### config.mk
export PLATFORM = ihp-sg13g2
export DESIGN_NAME = mcpu_ram_arbiter
export DESIGN_NICKNAME = d
export VERILOG_FILES = /design/src/rtl/mcpu_ram_arbiter.sv
export SDC_FILE = /design/constraint.sdc
export NUM_CORES = 1
export LEC_CHECK = 0
export ABC_CLOCK_PERIOD_IN_PS = 2350
export BUFFER_PORTS_ARGS = -buffer_cell sg13g2_buf_1
export CORE_MARGIN = 22
export CORE_UTILIZATION = 35
export DETAILED_ROUTE_END_ITERATION = 10
export HOLD_SLACK_MARGIN = 0.15
export PLACE_DENSITY = 0.59
export REMOVE_ABC_BUFFERS = 1
export SLEW_MARGIN = 30
export SYNTH_ARGS = -nofsm -noshare
export SYNTH_HDL_FRONTEND = slang
export SYNTH_SLANG_ARGS = --single-unit
### constraint.sdc
create_clock -name clk -period 2.35 [get_ports clk]
set_input_delay 0.705 -clock clk [delete_from_list [all_inputs] [get_ports clk]]
set_output_delay 0.705 -clock clk [all_outputs]
set_load 0.01 [all_outputs]
### src/rtl/mcpu_ram_arbiter.sv
// Round-robin arbiter sharing the MCPU RAM data port between the load/store unit
// (port 0) and the loader/debug DMA (port 1); one single-cycle RAM access per grant.
module mcpu_ram_arbiter #(
    parameter int WORD_SIZE  = 8,
    parameter int ADDR_WIDTH = 8
) (
    input  logic                  clk,
    input  logic                  reset,
    input  logic                  req0,
    input  logic                  we0,
    input  logic [ADDR_WIDTH-1:0] addr0,
    input  logic [WORD_SIZE-1:0]  wdata0,
    output logic                  gnt0,
    output logic                  done0,
    output logic [WORD_SIZE-1:0]  rdata0,
    input  logic                  req1,
    input  logic                  we1,
    input  logic [ADDR_WIDTH-1:0] addr1,
    input  logic [WORD_SIZE-1:0]  wdata1,
    output logic                  gnt1,
    output logic                  done1,
    output logic [WORD_SIZE-1:0]  rdata1,
    output logic                  ram_we,
    output logic                  ram_re,
    output logic [ADDR_WIDTH-1:0] ram_addr,
    output logic [WORD_SIZE-1:0]  ram_datawr,
    input  logic [WORD_SIZE-1:0]  ram_datard,
    output logic                  busy
);

    typedef enum logic [0:0] {
        IDLE   = 1'b0,
        ACCESS = 1'b1
    } state_t;

    state_t                  state_r;
    state_t                  state_nxt_s;
    logic                    last_r;
    logic                    port_r;
    logic                    lat_we_r;
    logic [ADDR_WIDTH-1:0]   lat_addr_r;
    logic [WORD_SIZE-1:0]    lat_wdata_r;
    logic                    gnt0_r;
    logic                    gnt1_r;
    logic                    done0_r;
    logic                    done1_r;
    logic [WORD_SIZE-1:0]    rdata0_r;
    logic [WORD_SIZE-1:0]    rdata1_r;
    logic                    elig0_s;
    logic                    elig1_s;
    logic                    grant_s;
    logic                    pick1_s;

    // Eligibility and round-robin pick; a req coinciding with its own done is stale.
    always_comb begin
        elig0_s = req0 & ~done0_r;
        elig1_s = req1 & ~done1_r;
        grant_s = elig0_s | elig1_s;
        pick1_s = elig1_s & (~elig0_s | ~last_r);
    end

    // Next-state logic: every grant is followed by exactly one ACCESS cycle.
    always_comb begin
        state_nxt_s = IDLE;
        case (state_r)
            IDLE: begin
                if (grant_s) begin
                    state_nxt_s = ACCESS;
                end else begin
                    state_nxt_s = IDLE;
                end
            end
            ACCESS:  state_nxt_s = IDLE;
            default: state_nxt_s = IDLE;
        endcase
    end

    // RAM port drive; reset gates the strobes so an aborted access never writes.
    always_comb begin
        ram_we     = 1'b0;
        ram_re     = 1'b0;
        ram_addr   = '0;
        ram_datawr = '0;
        if ((state_r == ACCESS) && !reset) begin
            ram_we     = lat_we_r;
            ram_re     = ~lat_we_r;
            ram_addr   = lat_addr_r;
            ram_datawr = lat_wdata_r;
        end else begin
            ram_we     = 1'b0;
            ram_re     = 1'b0;
            ram_addr   = '0;
            ram_datawr = '0;
        end
    end

    // State, request latch, grant/done flags and captured read data.
    always_ff @(posedge clk) begin
        if (reset) begin
            state_r     <= IDLE;
            last_r      <= 1'b1;
            port_r      <= 1'b0;
            lat_we_r    <= 1'b0;
            lat_addr_r  <= '0;
            lat_wdata_r <= '0;
            gnt0_r      <= 1'b0;
            gnt1_r      <= 1'b0;
            done0_r     <= 1'b0;
            done1_r     <= 1'b0;
            rdata0_r    <= '0;
            rdata1_r    <= '0;
        end else begin
            state_r <= state_nxt_s;
            done0_r <= 1'b0;
            done1_r <= 1'b0;
            case (state_r)
                IDLE: begin
                    if (grant_s) begin
                        port_r      <= pick1_s;
                        lat_we_r    <= pick1_s ? we1 : we0;
                        lat_addr_r  <= pick1_s ? addr1 : addr0;
                        lat_wdata_r <= pick1_s ? wdata1 : wdata0;
                        gnt0_r      <= ~pick1_s;
                        gnt1_r      <= pick1_s;
                    end
                end
                ACCESS: begin
                    last_r <= port_r;
                    gnt0_r <= 1'b0;
                    gnt1_r <= 1'b0;
                    if (port_r) begin
                        done1_r <= 1'b1;
                        if (!lat_we_r) rdata1_r <= ram_datard;
                    end else begin
                        done0_r <= 1'b1;
                        if (!lat_we_r) rdata0_r <= ram_datard;
                    end
                end
                default: state_r <= IDLE;
            endcase
        end
    end

    assign gnt0   = gnt0_r;
    assign gnt1   = gnt1_r;
    assign done0  = done0_r;
    assign done1  = done1_r;
    assign rdata0 = rdata0_r;
    assign rdata1 = rdata1_r;
    assign busy   = (state_r == ACCESS);

endmodule
### After elaboration in Yosys (flattened, before gate mapping)

Index checks and enable logic that the tools add are counted.

* equal/unequal tests: 1
* mux-type cells: 15
* bitwise operators: 13
* reductions and logical operators: 6

Operators with widths (count)
* 8-bit 2-to-1 mux: 4
* 1-bit 2-to-1 mux: 8
* 1-bit NOT: 8
* 1-bit one-hot mux with 2 select lines: 3
* 3-bit AND reduction: 2
* 1-bit AND: 3
* 2-bit != test (second input constant): 1
* 1-bit bitwise OR: 2
* 2-bit AND reduction: 1
* 2-bit OR reduction: 1
* 1-bit logical AND: 1
* 1-bit logical NOT: 1

* flip-flop bits (word level): 40
* input port bits: 46
* output and inout port bits: 39
* logic and storage cells: 47

### Longest topological paths before layout

Gate-level depths: netlist of the first run.

* word-level depth: 8
* gate-level depth with buffers: 6
* mapped depth without buffers: 4

### Worst setup path after synthesis of the first run

OpenSTA, ideal clock, no wires.

* path kind: input port to output port
* start: input port reset
* end: output port ram_addr[0]
* arrival: 1.091 ns
* data required time: 1.645 ns
* setup slack: 0.554 ns
* stages: 3
* buffers on the path: 2
* cell sequence: buf_2 buf_1 nor3_1

* longest elaborated chain between the ends: 3

Ends and longest elaborated chain
* start, declared: line 8 `input logic reset,`
* 1-bit logical NOT: line 84 `if ((state_r == ACCESS) && !reset) begin`
* 1-bit logical AND: line 84
* 8-bit 2-to-1 mux: line 84
* end, declared: line 25 `output logic [ADDR_WIDTH-1:0] ram_addr,`

No other way between the ends.

### Worst setup path after layout of the first run

* start: input port reset
* end: output port ram_we

* longest elaborated chain between the ends: 3

Ends and longest elaborated chain
* 1-bit logical NOT: line 84
* 1-bit logical AND: line 84
* 1-bit 2-to-1 mux: line 84
* end, declared: line 23 `output logic ram_we,`

No other way between the ends.

==> results of run 1 <==
-- kinds of logic (layout without fill, tap and decap cells) --
logic type / after synthesis / after routing / share of synthesized area [%]
AND/OR/NAND/NOR: 90 / 90 / 20.3
AO/OA/AOI/OAI: 64 / 64 / 17.7
flip-flops: 40 / 40 / 54.6
buffers and inverters: 23 / 121 / 7.18
other: 1 / 40 / 0.202
-- through the flow --
step,std cells,util [%],setup slack [ps],hold slack (ps)
floorplan,244,-,702,278
global placement,346,44.5,308,283
detailed placement,346,44.5,284,291
CTS,355,45.8,282,302
global route,355,45.8,224,316
finish,355,45.8,301,299
-- cells in the final DEF (no fill, tap or decap), types with 2 or more instances in the layout --
cell      count
a21oi_1      52
a221oi_1      8
and2_1       12
buf_1       101
buf_4         9
dfrbpq_1     40
inv_1        10
nand2_1      54
nand2b_1      3
nor2_1        3
nor2_2        2
nor2b_1       2
nor3_1        9
tiehi        40
-- power breakdown --
part | switching [W] | internal (W)
logic | 0.0000977 | 0.0000574
registers | 0.0000165 | 0.000984
clock network | 0.000146 | 0.000140
-- layer usage --
layer	GRT usage (%)	part of all wire (%)	vias to the layer above	wire, um
Metal5	0	0	-	0
Metal4	0	0.80	0	66
Metal3	9.62	50	17	4120
Metal2	12.5	49	791	4090
Metal1	-	-	1000	-
-- layout make-up --
class	instances	share of cell area [%]
sequential	40	43.2
multi-input combinational	154	30.0
timing repair buffer	102	16.3
tie	40	6.39
clock buffer	9	2.88
inverter	10	1.20
-- how the worst max path moves through the flow --
stage | slack (ps) | endpoint | from
2_1_floorplan | 700 | ram_addr[1] | reset
3_3_place_gp | 310 | ram_addr[2] | reset
3_5_place_dp | 280 | ram_we | reset
4_1_cts | 280 | ram_we | reset
5_1_grt | 220 | ram_addr[7] | reset
6_report | 300 | ram_we | reset
-- critical path, cell delays in order --
cell and delay (ps):
buf_1 130, nor2_2 140, buf_1 150, and2_1 110, buf_1 100
-- flip-flops by register name, indices dropped and copies added, names as in the netlist --
| signal | flops |
|---|---|
| done1 | 1 |
| done0 | 1 |
| lat_we_r | 1 |
| port_r | 1 |
| rdata0 | 8 |
| rdata1 | 8 |
| last_r | 1 |
| lat_wdata_r | 8 |
| lat_addr_r | 8 |
| gnt0 | 1 |
| busy | 1 |
| gnt1 | 1 |
==> impl_metrics.env, run 1 <==
export IMPL_track_usage_pct=5.45
export IMPL_nets=403
export IMPL_cp_end_kind="output pin"
export IMPL_syn_area_um2=3590
export IMPL_post_cts_resized=0
export IMPL_ys_seq_area_share_pct=54.6
export IMPL_start_util_pct=36.2
export IMPL_rsz0062_at_grt="no"
export IMPL_ys_seq_elements=40
export IMPL_boundaryPins=85
export IMPL_clock_path_buffers=2
export IMPL_cts_htree_levels=3
export IMPL_grt_pass1_wl_um=12700
export IMPL_numCtsBuffers=9
export IMPL_core_area_um2=9910
export IMPL_finalSetupViolCount=0
export IMPL_yosysUniqueCellTypes=25
export IMPL_ys_warn_count=1
export IMPL_cts_setup_buffers=0
export IMPL_avgSynthCellArea_um2=16.5
export IMPL_clk_latency_ps=230
export IMPL_hold_depth=2
export IMPL_slew_headroom_pct=89.6
export IMPL_final_cell_area_um2=4540
export IMPL_drv_fanout=0
export IMPL_r2r_start="done0"
export IMPL_grt_overflow=0
export IMPL_slew_violations=0
export IMPL_seq_area_um2=1960
export IMPL_hold_viol=0
export IMPL_syn_to_final_growth_pct=26.6
export IMPL_synth_largest_area_cell="dfrbpq_1"
export IMPL_multiInputGateArea_um2=1360
export IMPL_leakage_nw=348
export IMPL_drtIter0Drc=74
export IMPL_arrival_ps=1340
export IMPL_worst_r2r_cell_count=6
export IMPL_rows=26
export IMPL_synth_ff_type="dfrbpq_1"
export IMPL_grt_max_degree=9
export IMPL_max_freq_mhz=488
export IMPL_fillers=622
export IMPL_fin_setup_tns_ps=0
export IMPL_power_density_nw_per_um2=317
export IMPL_hold_path_class="reg2reg"
export IMPL_dp_hpwl_um=6740
export IMPL_grt_pass1_vias=1996
export IMPL_cts_sink_count=40
export IMPL_hold_start="rdata1[5]"
export IMPL_r2r_end="lat_wdata_r[1]"
export IMPL_critPathKind="in2out"
export IMPL_cts_tree="built"
export IMPL_synth_most_common_cell="nand2_1"
export IMPL_yosysTopAreaCellShare_pct=54.6
export IMPL_first_pass_iters=5
export IMPL_drc=0
export IMPL_ctsHoldBuffers=0
export IMPL_die_h_um=145
export IMPL_clock_skew_ps=3.81
export IMPL_antenna_found_initial=0
export IMPL_totalWireLength_um=8270
export IMPL_die_w_um=145
export IMPL_status="finished clean"
export IMPL_antenna_left=0
export IMPL_clk_pin_slew_ps=40
export IMPL_power_total_w=0.00144
export IMPL_gp_congestion=0.565
export IMPL_cp_data_required_time_ps=1640
export IMPL_layout_drive_gt1_share_pct=4.23
export IMPL_timing_final_crit_period_ps=2050
export IMPL_root_buffer="buf_4"
export IMPL_worstHoldEndpoint="rdata1[5]"
export IMPL_crit_path_max_fanout=8
export IMPL_placement_io_buffers=84
export IMPL_viasPerCell=5.09
export IMPL_tightest_slew_ps=260
export IMPL_fin_crit_sh_pct=87.2
export IMPL_antenna_cells=0
export IMPL_die_area_um2=21100
export IMPL_syn_inst=218
export IMPL_tapCellCount=0
export IMPL_regToRegSetupSlack_ps=1150
export IMPL_ys_top_cells_by_area="dfrbpq_1 (55%), a21oi_1 (13%), nand2_1 (11%)"
export IMPL_critPathLaunchType="input pin"
export IMPL_drt_wirelength_per_cell_um=23.3
export IMPL_dpl_instance_area_um2=4410
export IMPL_cap_violations=0
export IMPL_ir_drop_mv=2.51
export IMPL_vias=1808
export IMPL_synthTopCellsByCount="nand2_1 (54), a21oi_1 (52), dfrbpq_1 (40)"
Power figures use the tool's default switching activity.
==> inputs of run 2 (changes only) <==
--- a/config.mk
+++ b/config.mk
@@ -8,10 +8,10 @@
 export ABC_CLOCK_PERIOD_IN_PS = 2350
 export BUFFER_PORTS_ARGS = -buffer_cell sg13g2_buf_1
 export CORE_MARGIN = 22
-export CORE_UTILIZATION = 35
+export CORE_UTILIZATION = 28
 export DETAILED_ROUTE_END_ITERATION = 10
 export HOLD_SLACK_MARGIN = 0.15
-export PLACE_DENSITY = 0.59
+export PLACE_DENSITY = 0.49
 export REMOVE_ABC_BUFFERS = 1
 export SLEW_MARGIN = 30
 export SYNTH_ARGS = -nofsm -noshare
==> run 2 against run 1 <==
Design area increased by 0.12%. Global-route usage shrank 0.57 points. Sequential power barely moved. Largest cell class unchanged. Flip-flop and latch count is the same. Combinational power is essentially flat. Hold slack got worse by 1.1 ps. Via count fell by 1.5%. Fmax up 1.2%. Routed wire length is 3.4% higher. First-iteration DRC count decreased by 45%. Clock-buffer cell count unchanged.
==> impl_metrics.env, run 2 (synthesis gave the netlist of run 1 again) <==
export IMPL_status="finished clean"
export IMPL_clk_latency_ps=220
export IMPL_crit_path_max_fanout=8
export IMPL_die_w_um=157
export IMPL_clock_path_buffers=2
export IMPL_grt_pass1_vias=2002
export IMPL_cts_sink_count=40
export IMPL_cts_setup_buffers=0
export IMPL_max_freq_mhz=494
export IMPL_hold_viol=0
export IMPL_dr_wl_metal3_um=4540
export IMPL_antenna_found_initial=0
export IMPL_tightest_slew_ps=223
export IMPL_totalWireLength_um=8550
export IMPL_viasPerCell=5.00
export IMPL_drv_fanout=0
export IMPL_wl_metal4_um=47
export IMPL_dp_hpwl_um=7170
export IMPL_ctsHoldBuffers=0
export IMPL_boundaryPins=85
export IMPL_leakage_nw=497
export IMPL_grt_max_degree=9
export IMPL_fin_crit_sh_pct=86.2
export IMPL_antenna_left=0
export IMPL_fin_setup_tns_ps=0
export IMPL_gp_congestion=0.559
export IMPL_die_h_um=157
export IMPL_slew_violations=0
export IMPL_numCtsBuffers=9
export IMPL_final_cell_mix="buf_1 (103), nand2_1 (54), a21oi_1 (52)"
export IMPL_grt_overflow=0
export IMPL_cap_violations=0
export IMPL_antenna_cells=0
export IMPL_core_area_um2=12400
export IMPL_cts_tree="built"
export IMPL_nets=404
export IMPL_placement_io_buffers=84
export IMPL_syn_to_final_growth_pct=26.7
export IMPL_cp_end_kind="output pin"
export IMPL_cp_data_required_time_ps=1640
export IMPL_track_usage_pct=4.89
export IMPL_finalSetupViolCount=0
export IMPL_clock_skew_ps=4.17
export IMPL_die_area_um2=24700
export IMPL_layout_drive_gt1_share_pct=3.93
export IMPL_slew_headroom_pct=91.1
export IMPL_rsz0062_at_grt="no"
export IMPL_rows=29
export IMPL_timing_final_crit_period_ps=2020
export IMPL_vias=1780
export IMPL_dp_cells=347
export IMPL_tapCellCount=0
export IMPL_start_util_pct=29.0
export IMPL_drtIter0Drc=41
export IMPL_arrival_ps=1320
export IMPL_root_buffer="buf_4"
export IMPL_stdcell_count=356
export IMPL_final_common_cell="buf_1"
export IMPL_post_cts_resized=0
export IMPL_wl_metal2_um=3970
export IMPL_drc=0
export IMPL_ir_drop_mv=4.16
export IMPL_grt_pass1_wl_um=13000
export IMPL_critPathLaunchType="input pin"
export IMPL_cts_htree_levels=3
export IMPL_first_pass_iters=4
export IMPL_hold_path_class="reg2reg"
export IMPL_power_density_nw_per_um2=318
export IMPL_critPathKind="in2out"
export IMPL_clk_pin_slew_ps=40
export IMPL_drt_wirelength_per_cell_um=24.0
-- run 2: cell count changes in the layout (fill, tap and decap cells not counted), sizes merged --
cell / change
buf: +1
-- run 2: worst paths after layout --
kind | start | endpoint | slack [ps] | cells past startpoint
hold / removal | rdata1[0] | rdata1[0] | 300 | 2
setup reg to reg | done0 | lat_wdata_r[5] | 1270 | 5
setup / recovery | reset | ram_datawr[5] | 330 | 5
hold reg to reg | rdata1[0] | rdata1[0] | 300 | 2
-- run 2: final cells by class --
| class | instances | area (um^2) |
|---|---|---|
| flip-flops and latches | 40 | 1960 |
| clock buffers | 9 | 131 |
| fillers | 840 | 7820 |
| tie cells | 40 | 290 |
| repair buffers | 103 | 748 |
| inverters | 10 | 54.4 |
| multi-input cells | 154 | 1360 |
-- run 2: critical path: stages --
cell and delay, ps:
buf_1 120, buf_1 170, buf_1 110, nor3_1 90
buf_1 120
-- run 2: report_power, final --
group / internal [W] / switching, W
clock: 0.000140 / 0.000150
sequential: 0.000983 / 0.0000165
combinational: 0.0000575 / 0.0000975
total: 0.00118 / 0.000264
-- run 2: through the flow --
| step | power, W | instance area [um^2] | util [%] | setup WS (ps) | hold WS, ps |
|---|---|---|---|---|---|
| after floorplan | 0.00109 | 3670 | - | 702 | 278 |
| after global placement | 0.00117 | 4410 | 35.7 | 323 | 286 |
| after detailed placement | 0.00117 | 4410 | 35.7 | 318 | 291 |
| after CTS | 0.00147 | 4550 | 36.8 | 315 | 304 |
| after global routing | 0.00151 | 4550 | 36.8 | 246 | 318 |
| final | 0.00145 | 4550 | 36.8 | 325 | 298 |
-- run 2: routing by layer --
metal | vias to the layer above | track usage (%) | share of wire, %
Metal1 | 1008 | - | -
Metal2 | 761 | 10.5 | 46
Metal3 | 11 | 9.12 | 53
Metal4 | 0 | 0 | 0.55
Metal5 | - | 0 | 0
